--- config.mk ---
export PLATFORM = asap7
export DESIGN_NAME = gigatron_video_capture
export DESIGN_NICKNAME = d
export VERILOG_FILES = /design/src/rtl/gigatron_video_capture.sv
export SDC_FILE = /design/constraint.sdc
export NUM_CORES = 1
export LEC_CHECK = 0
export BUFFER_PORTS_ARGS = -buffer_cell BUFx3_ASAP7_75t_R
export CAP_MARGIN = 20
export CORE_MARGIN = 0.75
export CORE_UTILIZATION = 45
export CORNER = TC
export DETAILED_ROUTE_END_ITERATION = 8
export GPL_TIMING_DRIVEN = 0
export PLACE_DENSITY_LB_ADDON = 0.1
export SYNTH_ARGS = -nofsm -noshare
export SYNTH_HDL_FRONTEND = slang
export SYNTH_SLANG_ARGS = --single-unit
--- constraint.sdc ---
# times in ps, capacitances in fF
create_clock -name clk -period 480 [get_ports clk]
set_input_delay 96 -clock clk [delete_from_list [all_inputs] [get_ports clk]]
set_output_delay 96 -clock clk [all_outputs]
set_load 3 [all_outputs]
--- src/rtl/gigatron_video_capture.sv ---
// Captures Gigatron OUT-port video: locks to vsync/hsync, decimates lines,
// and queues {row, column, colour} entries through a 4-deep FIFO to a sink.
module gigatron_video_capture #(
    parameter int unsigned H_START  = 12,
    parameter int unsigned H_PIXELS = 160,
    parameter int unsigned V_START  = 33,
    parameter int unsigned V_LINES  = 480,
    parameter int unsigned V_DIV    = 4
) (
    input  logic       clk,
    input  logic       reset_n,
    input  logic [7:0] out,
    input  logic       enable,
    input  logic       ovf_clr,
    input  logic       pix_ready,
    output logic       pix_valid,
    output logic [5:0] pix_data,
    output logic [7:0] pix_x,
    output logic [6:0] pix_y,
    output logic       frame_start,
    output logic       locked,
    output logic       overflow
);

    localparam int unsigned HCNT_W     = 8;
    localparam int unsigned VCNT_W     = 10;
    localparam int unsigned COL_W      = 6;
    localparam int unsigned X_W        = 8;
    localparam int unsigned Y_W        = 7;
    localparam int unsigned FIFO_DEPTH = 4;
    localparam int unsigned PTR_W      = 2;
    localparam int unsigned CNT_W      = 3;
    localparam int unsigned DIV_SH     = $clog2(V_DIV);

    localparam logic [HCNT_W-1:0] H_FIRST    = HCNT_W'(H_START);
    localparam logic [HCNT_W-1:0] H_LAST     = HCNT_W'(H_START + H_PIXELS - 1);
    localparam logic [VCNT_W-1:0] V_FIRST    = VCNT_W'(V_START);
    localparam logic [VCNT_W-1:0] V_END      = VCNT_W'(V_START + V_LINES);
    localparam logic [VCNT_W-1:0] V_DIV_MASK = VCNT_W'(V_DIV - 1);
    localparam logic [CNT_W-1:0]  CNT_FULL   = CNT_W'(FIFO_DEPTH);

    typedef enum logic [1:0] {
        SEARCH = 2'd0,
        VBLANK = 2'd1,
        ACTIVE = 2'd2
    } state_t;

    typedef struct packed {
        logic [Y_W-1:0]   y;
        logic [X_W-1:0]   x;
        logic [COL_W-1:0] colour;
    } pix_entry_t;

    state_t              state;
    state_t              next_state;
    logic [7:0]          out_q;
    logic [HCNT_W-1:0]   hcnt;
    logic [VCNT_W-1:0]   vcnt;
    logic [VCNT_W-1:0]   vcnt_inc;
    logic [VCNT_W-1:0]   rel_line;
    logic                hs_rise;
    logic                vs_rise;

    pix_entry_t          fifo_mem [FIFO_DEPTH];
    pix_entry_t          push_entry;
    pix_entry_t          head;
    logic [PTR_W-1:0]    wr_ptr;
    logic [PTR_W-1:0]    rd_ptr;
    logic [CNT_W-1:0]    count;
    logic [CNT_W-1:0]    count_n;
    logic                push;
    logic                pop;
    logic                accept;
    logic                drop;

    assign hs_rise  = out[6] & ~out_q[6];
    assign vs_rise  = out[7] & ~out_q[7];
    assign vcnt_inc = vcnt + VCNT_W'(1);
    assign rel_line = vcnt - V_FIRST;

    // Sync edge detection and raster counters
    always_ff @(posedge clk or negedge reset_n) begin
        if (!reset_n) begin
            out_q <= 8'hC0;
            hcnt  <= '0;
            vcnt  <= '0;
        end else begin
            out_q <= out;
            if (hs_rise) begin
                hcnt <= '0;
            end else if (hcnt != '1) begin
                hcnt <= hcnt + HCNT_W'(1);
            end
            if (vs_rise) begin
                vcnt <= '0;
            end else if (hs_rise) begin
                vcnt <= vcnt_inc;
            end
        end
    end

    always_ff @(posedge clk or negedge reset_n) begin
        if (!reset_n) begin
            state       <= SEARCH;
            locked      <= 1'b0;
            frame_start <= 1'b0;
        end else begin
            state       <= next_state;
            locked      <= (next_state != SEARCH);
            frame_start <= vs_rise & enable;
        end
    end

    // Next state, capture decision and FIFO handshake
    always_comb begin
        next_state = state;
        push       = 1'b0;
        push_entry = '0;
        pop        = pix_valid & pix_ready;
        accept     = 1'b0;
        drop       = 1'b0;
        count_n    = count;

        if (!enable) begin
            next_state = SEARCH;
        end else if (vs_rise) begin
            next_state = VBLANK;
        end else if (hs_rise) begin
            if (vcnt == '1) begin
                next_state = SEARCH;
            end else if (state == VBLANK && vcnt_inc == V_FIRST) begin
                next_state = ACTIVE;
            end else if (state == ACTIVE && vcnt_inc == V_END) begin
                next_state = VBLANK;
            end
        end

        if (state == ACTIVE && (rel_line & V_DIV_MASK) == '0
                && hcnt >= H_FIRST && hcnt <= H_LAST) begin
            push = 1'b1;
        end
        push_entry.y      = Y_W'(rel_line >> DIV_SH);
        push_entry.x      = X_W'(hcnt - H_FIRST);
        push_entry.colour = out_q[5:0];

        // A full FIFO still takes a push when the head leaves in the same cycle
        accept  = push & ((count != CNT_FULL) | pop);
        drop    = push & ~accept;
        count_n = count + CNT_W'(accept) - CNT_W'(pop);
    end

    always_ff @(posedge clk or negedge reset_n) begin
        if (!reset_n) begin
            for (int unsigned i = 0; i < FIFO_DEPTH; i++) begin
                fifo_mem[i] <= '0;
            end
            wr_ptr    <= '0;
            rd_ptr    <= '0;
            count     <= '0;
            pix_valid <= 1'b0;
            overflow  <= 1'b0;
        end else begin
            if (accept) begin
                fifo_mem[wr_ptr] <= push_entry;
                wr_ptr           <= wr_ptr + PTR_W'(1);
            end
            if (pop) begin
                rd_ptr <= rd_ptr + PTR_W'(1);
            end
            count     <= count_n;
            pix_valid <= (count_n != '0);
            if (drop) begin
                overflow <= 1'b1;
            end else if (ovf_clr) begin
                overflow <= 1'b0;
            end
        end
    end

    assign head     = fifo_mem[rd_ptr];
    assign pix_data = head.colour;
    assign pix_x    = head.x;
    assign pix_y    = head.y;

endmodule
==> results of run 1 <==
## through the flow
step | hold WS [ps] | setup WS (ps) | cells | util
6_report | 10.93 | 38.66 | 938 | 0.5452
5_1_grt | 6.002 | 21.83 | 938 | 0.5452
4_1_cts | 10.11 | 35.16 | 938 | 0.5452
3_5_place_dp | 57.88 | 40.70 | 907 | 0.5186
3_3_place_gp | 56.34 | 44.47 | 905 | 0.5143
2_1_floorplan | 54.71 | 65.07 | 762 | -
## cell usage in the layout, fill, tap and decap left out, types with 2 or more instances in the layout
cell type,netlist,final
AND4x1_ASAP7_75t_R,2,2
NAND2x1_ASAP7_75t_R,61,61
AND2x2_ASAP7_75t_R,49,49
BUFx4_ASAP7_75t_R,0,2
OAI21x1_ASAP7_75t_R,6,6
BUFx6f_ASAP7_75t_R,7,7
OR3x1_ASAP7_75t_R,12,12
BUFx3_ASAP7_75t_R,8,44
NOR3x1_ASAP7_75t_R,2,2
NAND3x1_ASAP7_75t_R,2,2
INVx1_ASAP7_75t_R,61,61
AOI21x1_ASAP7_75t_R,26,26
OA211x2_ASAP7_75t_R,23,23
OR2x2_ASAP7_75t_R,13,13
AND5x1_ASAP7_75t_R,2,2
AND2x4_ASAP7_75t_R,4,4
DFFASRHQNx1_ASAP7_75t_R,123,123
XOR2x2_ASAP7_75t_R,5,5
BUFx8_ASAP7_75t_R,0,7
AOI211x1_ASAP7_75t_R,2,2
BUFx24_ASAP7_75t_R,0,2
INVx3_ASAP7_75t_R,0,2
XNOR2x2_ASAP7_75t_R,19,19
AND3x1_ASAP7_75t_R,15,15
TIEHIx1_ASAP7_75t_R,1,123
OR4x1_ASAP7_75t_R,9,9
AO221x1_ASAP7_75t_R,2,2
AO21x1_ASAP7_75t_R,73,73
BUFx10_ASAP7_75t_R,0,19
NOR2x1_ASAP7_75t_R,32,32
OA21x2_ASAP7_75t_R,40,40
BUFx2_ASAP7_75t_R,31,32
## cells by family (layout without fill, tap and decap cells)
group           after synthesis  after routing  share of synthesized area
compound gates              177            177                     0.1945
xor+xnor                     24             24                    0.04058
fa+ha+maj                     1              1                   0.002152
buf+inv                     108            178                    0.07133
flops                       123            123                     0.4916
other cells                   1            123                  0.0004612
simple gates                206            206                     0.1994
## state kept, by name, indices dropped and copies added (netlist names), 2 cells and up
register	flops
rd_ptr	2
vcnt	10
wr_ptr	2
state	2
count	3
out_q	8
fifo_mem	84
hcnt	8
## path summary, 6_finish.rpt
check,endpoint,cells past startpoint
min reg2reg,overflow,1
max,pix_valid,13
max reg2reg,pix_valid,13
max in group asynchronous,out_q[7],3
min,out_q[1],1
min in group asynchronous,fifo_mem[4],1
## power groups by stage
| stage | combinational [mW] | clock [mW] | sequential [mW] |
|---|---|---|---|
| 4_1_cts | 0.357 | 0.347 | 0.239 |
| 5_1_grt | 0.372 | 0.359 | 0.240 |
| 2_1_floorplan | 0.260 | 0 | 0.242 |
| 6_report | 0.357 | 0.344 | 0.239 |
| 3_3_place_gp | 0.351 | 0 | 0.244 |
| 3_5_place_dp | 0.357 | 0 | 0.244 |
## routing by layer
layer,global-route usage,up-vias,wire (µm)
M3,0.1950,354,990
M4,0.02322,48,157
M5,0.02211,0,33
M1,-,2333,-
M7,0,-,0
M2,0.2315,3696,779
M6,0,0,0
## cell usage after synthesis, types with 2 or more instances
cell,n
AND2x4_ASAP7_75t_R,4
XNOR2x2_ASAP7_75t_R,19
AOI21x1_ASAP7_75t_R,26
AND4x1_ASAP7_75t_R,2
OA211x2_ASAP7_75t_R,23
BUFx2_ASAP7_75t_R,31
AND3x1_ASAP7_75t_R,15
XOR2x2_ASAP7_75t_R,5
OAI21x1_ASAP7_75t_R,6
OR3x1_ASAP7_75t_R,12
AOI211x1_ASAP7_75t_R,2
NOR2x1_ASAP7_75t_R,32
NAND2x1_ASAP7_75t_R,61
AO21x1_ASAP7_75t_R,73
OR2x2_ASAP7_75t_R,13
OR4x1_ASAP7_75t_R,9
NOR3x1_ASAP7_75t_R,2
NAND3x1_ASAP7_75t_R,2
AO221x1_ASAP7_75t_R,2
AND2x2_ASAP7_75t_R,49
OA21x2_ASAP7_75t_R,40
BUFx6f_ASAP7_75t_R,7
AND5x1_ASAP7_75t_R,2
DFFASRHQNx1_ASAP7_75t_R,123
INVx1_ASAP7_75t_R,61
BUFx3_ASAP7_75t_R,8
## area by class of cell
class                           count  area (µm²)  share of cell area
Buffer                             47       4.097             0.03629
Clock inverter                      3      0.2333            0.002066
Inverter                           61       2.668             0.02363
Multi-Input combinational cell    408       41.41              0.3667
Clock buffer                       28       5.278             0.04675
Tie cell                          123       5.380             0.04765
Timing Repair Buffer               39       4.126             0.03654
Sequential cell                   123       46.63              0.4130
Tap cell                          106       3.091             0.02738
==> impl_metrics.sql, run 1 <==
INSERT INTO impl_metrics (metric_group, metric, value, unit) VALUES
('floorplanning', 'core-area', '207.1', 'µm²'),
('place', 'hpwl', '1.348', 'mm'),
('clock_network', 'path_clk_slew', '16', 'ps'),
('hold_path', 'min_path_type', 'primary input to flip-flop', ''),
('clock_network', 'ctsRootBufferMaster', 'BUFx4_ASAP7_75t_R', ''),
('sta', 'final.period_utilization', '0.9195', ''),
('sta', 'clock-skew-final', '5.960', 'ps'),
('finish', 'fillCellCount', '1088', ''),
('yosys', 'synthCells', '640', ''),
('place', 'gp_congestion', '0.5596', ''),
('yosys', 'synth.avg_cell_area', '0.1482', 'µm²'),
('yosys', 'synth-seq-cells', '123', ''),
('global_routing', 'maximum_number_of_pins_on_one_net_before_global_route_repair', '54', ''),
('critical_path', 'worst-endpoint-arrival', '505', 'ps'),
('sta', 'setup_tns', '0', 'ps'),
('place', 'placement.cell_area', '107.4', 'µm²'),
('clock_network', 'clock_tree.htree_level_count', '4', ''),
('place', 'io_buffers', '37', ''),
('yosys', 'ys_top_cells_by_area', 'DFFASRHQNx1_ASAP7_75t_R, AO21x1_ASAP7_75t_R, NAND2x1_ASAP7_75t_R', ''),
('clock_network', 'postCtsHoldBufs', '0', ''),
('power_and_ir_drop', 'switching_power', '328.4', 'µW'),
('clock_network', 'cts-resized-gates', '0', ''),
('global_routing', 'grt_remaining_overflow', '0', ''),
('finish', 'postLayoutCellArea', '112.9', 'µm²'),
('finish', 'syn2layout_area_growth', '19.05', '%'),
('sta', 'rsz_0062_raised_after_global_routing', 'false', ''),
('critical_path', 'start_kind', 'flip-flop', ''),
('critical_path', 'number_of_buffer_and_inverter_stages_on_the_critical_path', '3', ''),
('drt', 'routed-via-count', '6431', ''),
('sta', 'tightestPinTransition', '103.1', 'ps'),
('power_and_ir_drop', 'p_leak', '93.10', 'nW'),
('power_and_ir_drop', 'combPwrFrac', '0.380', ''),
('global_routing', 'vias_in_the_first_global_route', '5950', ''),
('yosys', 'ys.warnings.count', '1', ''),
('finish', 'layout.nets', '834', ''),
('critical_path', 'cp_slowest_stage_delay', '80', 'ps'),
('power_and_ir_drop', 'seqPwrFrac', '0.254', ''),
('clock_network', 'numClockSinks', '123', ''),
('finish', 'fraction_of_layout_instances_using_a_drive_strength_above_1', '0.3293', ''),
('critical_path', 'timing_worst_setup_path_type', 'flip-flop to flip-flop', ''),
('critical_path', 'rr_startpoint', 'vcnt[1]', ''),
('critical_path', 'startpoint', 'vcnt[1]', ''),
('yosys', 'async_flop_share', '1.000', ''),
('critical_path', 'worstPathCellList', 'INVx1, OR4x1, AO221x1, BUFx3, OR3x1, AOI21x1, FAx1, XOR2x2, XNOR2x2, INVx1, OR3x1, AO21x1, OA21x2', ''),
('critical_path', 'cpMaxStageDelayCell', 'DFFASRHQNx1_ASAP7_75t_R', ''),
('yosys', 'ys_types', '37', ''),
('floorplanning', 'die_x', '16.02', 'µm'),
('yosys', 'synthDominantAreaCellType', 'DFFASRHQNx1_ASAP7_75t_R', ''),
('yosys', 'synth_top_cell_area_share', '0.4916', ''),
('sta', 'fin_crit', '441.3', 'ps'),
('drt', 'route.antenna.remaining_nets', '0', ''),
('drt', 'postRouteWirelength', '1.960', 'mm'),
('drt', 'drt_drc_violations_left', '0', ''),
('floorplanning', 'design.die.area', '256.5', 'µm²'),
('outcome', 'outcome', 'finished clean', ''),
('critical_path', 'timing.critical_path.max_delay_family', 'simple AND/OR/NAND/NOR gates', ''),
('finish', 'diodes', '0', ''),
('critical_path', 'timing.critical_path.fanout_max', '8', ''),
('clock_network', 'insertion_delay', '84', 'ps'),
('critical_path', 'timing.reg2reg.setup_slack', '39', 'ps'),
('hold_path', 'worst_hold_startpoint', 'out[1]', ''),
('global_routing', 'grtUsageTotal', '0.09651', ''),
('power_and_ir_drop', 'power_switching_share', '0.3494', ''),
('drt', 'routed_wire_length_per_instance', '2.090', 'µm'),
('yosys', 'synth_flop_cell', 'DFFASRHQNx1_ASAP7_75t_R', ''),
('sta', 'slew_viol_final', '0', ''),
('floorplanning', 'design.portCount', '38', ''),
('drt', 'route.detailed.vias_per_inst', '6.856', ''),
('clock_network', 'postCtsSetupRepairBufs', '0', ''),
('sta', 'slew_headroom', '0.6778', ''),
('sta', 'report.final.hold_viol_count', '0', '');
Power figures use the tool's default switching activity.
==> run 2, diff against run 1 <==
--- a/config.mk
+++ b/config.mk
@@ -6,13 +6,13 @@
 export NUM_CORES = 1
 export LEC_CHECK = 0
 export BUFFER_PORTS_ARGS = -buffer_cell BUFx3_ASAP7_75t_R
-export CAP_MARGIN = 20
 export CORE_MARGIN = 0.75
 export CORE_UTILIZATION = 45
 export CORNER = TC
 export DETAILED_ROUTE_END_ITERATION = 8
 export GPL_TIMING_DRIVEN = 0
 export PLACE_DENSITY_LB_ADDON = 0.1
+export SETUP_SLACK_MARGIN = 2.0
 export SYNTH_ARGS = -nofsm -noshare
 export SYNTH_HDL_FRONTEND = slang
 export SYNTH_SLANG_ARGS = --single-unit
==> constraint.sdc (replaced) <==
# times in ps, capacitances in fF
create_clock -name clk -period 480 [get_ports clk]
set_input_delay 24 -clock clk [delete_from_list [all_inputs] [get_ports clk]]
set_output_delay 24 -clock clk [all_outputs]
set_load 3 [all_outputs]
==> impl_metrics.sql, run 2 (same netlist as run 1, synthesis figures left out) <==
INSERT INTO impl_metrics (metric_group, metric, value, unit) VALUES
('finish', 'syn2layout_area_growth', '22.43', '%'),
('sta', 'fmax', '2.261', 'GHz'),
('drt', 'postRouteWirelength', '1.989', 'mm'),
('finish', 'largest_register_ff_count', '84', ''),
('drt', 'route.layer.m2.wl', '799', 'µm'),
('critical_path', 'timing.critical_path.required', '544', 'ps'),
('critical_path', 'endpoint_kind', 'flip-flop', ''),
('clock_network', 'numClockSinks', '123', ''),
('clock_network', 'clock_tree.htree_level_count', '4', ''),
('floorplanning', 'design.die.area', '256.5', 'µm²'),
('critical_path', 'timing.reg2reg.setup_slack', '38', 'ps'),
('sta', 'fin_crit', '442.2', 'ps'),
('global_routing', 'maximum_number_of_pins_on_one_net_before_global_route_repair', '54', ''),
('global_routing', 'grt_pass1_wl', '3.170', 'mm'),
('finish', 'layout.nets', '878', ''),
('sta', 'rsz_0062_raised_after_global_routing', 'false', ''),
('sta', 'worst_hold_check_slack', '6.606', 'ps'),
('place', 'place_ws', '40.70', 'ps'),
('critical_path', 'reg2reg_to', 'pix_valid', ''),
('critical_path', 'timing.critical_path.fanout_max', '8', ''),
('drt', 'drt-pass1-iter-count', '4', ''),
('finish', 'fraction_of_layout_instances_using_a_drive_strength_above_1', '0.3630', ''),
('clock_network', 'postCtsSetupRepairBufs', '0', ''),
('power_and_ir_drop', 'pwr_per_cell_area', '8150', 'nW/µm²'),
('drt', 'route.antenna.remaining_nets', '0', ''),
('place', 'dp_cells', '907', ''),
('sta', 'timing.final.ws_setup', '37.76', 'ps'),
('clock_network', 'cts_tree', 'built', ''),
('outcome', 'outcome', 'finished clean', ''),
('global_routing', 'grt_remaining_overflow', '0', ''),
('drt', 'route.m4.wl', '146', 'µm'),
('drt', 'drt_first_iter_violations', '130', ''),
('floorplanning', 'die_x', '16.02', 'µm'),
('clock_network', 'ctsRootBufferMaster', 'BUFx4_ASAP7_75t_R', ''),
('finish', 'final_cell_mix', 'DFFASRHQNx1_ASAP7_75t_R, TIEHIx1_ASAP7_75t_R, BUFx2_ASAP7_75t_R', ''),
('critical_path', 'start_kind', 'flip-flop', ''),
('sta', 'slew_viol_final', '0', ''),
('critical_path', 'reg2reg_depth', '13', ''),
('global_routing', 'vias_in_the_first_global_route', '6156', ''),
('floorplanning', 'core-area', '207.1', 'µm²'),
('finish', 'area.sequential', '46.63', 'µm²'),
('floorplanning', 'die_y', '16.02', 'µm'),
('critical_path', 'timing_worst_setup_path_type', 'flip-flop to flip-flop', ''),
('clock_network', 'insertion_delay', '84', 'ps'),
('finish', 'final_core_util', '0.5607', ''),
('finish', 'postLayoutCellArea', '116.1', 'µm²'),
('power_and_ir_drop', 'irDropWorstVdd', '0.003300', 'V'),
('drt', 'routed-via-count', '6598', ''),
('drt', 'wl_m3', '1.009', 'mm'),
('finish', 'post_layout_nonfiller_instances', '982', ''),
('drt', 'drt_drc_violations_left', '0', ''),
('place', 'placement.cell_area', '107.4', 'µm²'),
('finish', 'diodes', '0', ''),
('clock_network', 'cts-resized-gates', '0', ''),
('finish', 'register_containing_the_most_flip_flops_in_the_final_layout', 'fifo_mem', ''),
('power_and_ir_drop', 'design_power_total', '946.4', 'µW'),
('clock_network', 'cts_inserted_buffers', '17', ''),
('floorplanning', 'design.portCount', '38', ''),
('sta', 'finalSetupViolCount', '0', ''),
('clock_network', 'path_clk_slew', '16', 'ps'),
('sta', 'setup_tns', '0', 'ps'),
('critical_path', 'worst-endpoint-arrival', '506', 'ps'),
('power_and_ir_drop', 'p_leak', '96.21', 'nW'),
('flow_run', 'drv_cap', '0', ''),
('sta', 'clock-skew-final', '6.047', 'ps'),
('sta', 'report.final.hold_viol_count', '0', ''),
('global_routing', 'grtUsageTotal', '0.09783', ''),
('floorplanning', 'initial_utilization', '0.4580', ''),
('critical_path', 'rr_startpoint', 'vcnt[1]', ''),
('sta', 'tightestPinTransition', '124.2', 'ps'),
('hold_path', 'min_path_type', 'primary input to asynchronous set/reset pin', ''),
('clock_network', 'cts-root-to-sink-buffers', '2', ''),
('sta', 'final.period_utilization', '0.9213', ''),
('sta', 'slew_headroom', '0.6118', ''),
('finish', 'area_of_the_multi_input_gates', '41.41', 'µm²'),
('place', 'io_buffers', '37', ''),
('place', 'gp_congestion', '0.5596', ''),
('drt', 'route.detailed.vias_per_inst', '6.719', ''),
('floorplanning', 'std_cell_rows', '53', ''),
('place', 'hpwl', '1.348', 'mm'),
('finish', 'layout_top_registers', 'fifo_mem: 84 flops, vcnt: 10 flops', ''),
('finish', 'fillCellCount', '1098', ''),
('drt', 'routed_wire_length_per_instance', '2.025', 'µm');
[run 2: worst max-delay path by stage]
stage / start / depth (start not counted) / to / slack (ps)
floorplan: vcnt[1] / 13 / pix_valid / 65
global placement: vcnt[1] / 13 / pix_valid / 44
detailed placement: vcnt[1] / 13 / pix_valid / 41
CTS: vcnt[1] / 13 / pix_valid / 35
global route: vcnt[1] / 13 / pix_valid / 22
finish: vcnt[1] / 13 / pix_valid / 38
[run 2: report_power, final]
group	internal [mW]	total (mW)	switching, mW
sequential	0.226	0.239	0.0126
clock	0.224	0.344	0.120
combinational	0.166	0.363	0.197
total	0.616	0.946	0.331
[run 2: layout make-up]
type	count	area share
tie cells	123	0.04633
clock inverters	3	0.002009
plain buffers	47	0.03528
clock buffers	28	0.04545
inverters	61	0.02298
repair buffers	83	0.06316
flip-flops and latches	123	0.4016
well taps	106	0.02662
multi-input cells	408	0.3566
[run 2: what timing repair did]
action / 4_1_cts / 5_1_grt
setup endpoints to repair: 0 / 0
hold endpoints to repair: 48 / 0
hold buffers: 44 / 0
[run 2: per-layer routing]
layer / vias up / track usage / share of wire
M7: - / 0 / 0
M6: 0 / 0 / 0
M5: 0 / 0.02179 / 0.017
M4: 51 / 0.02307 / 0.073
M3: 338 / 0.1996 / 0.51
M2: 3788 / 0.2333 / 0.40
M1: 2421 / - / -
[run 2: critical path, stage by stage (launching register included)]
cell and delay (ps):
DFFASRHQNx1_ASAP7_75t_R 80, INVx1_ASAP7_75t_R 15, OR4x1_ASAP7_75t_R 44, AO221x1_ASAP7_75t_R 34, BUFx3_ASAP7_75t_R 25, OR3x1_ASAP7_75t_R 39, AOI21x1_ASAP7_75t_R 19, FAx1_ASAP7_75t_R 23
XOR2x2_ASAP7_75t_R 39, XNOR2x2_ASAP7_75t_R 36, INVx1_ASAP7_75t_R 12, OR3x1_ASAP7_75t_R 18, AO21x1_ASAP7_75t_R 16, OA21x2_ASAP7_75t_R 22
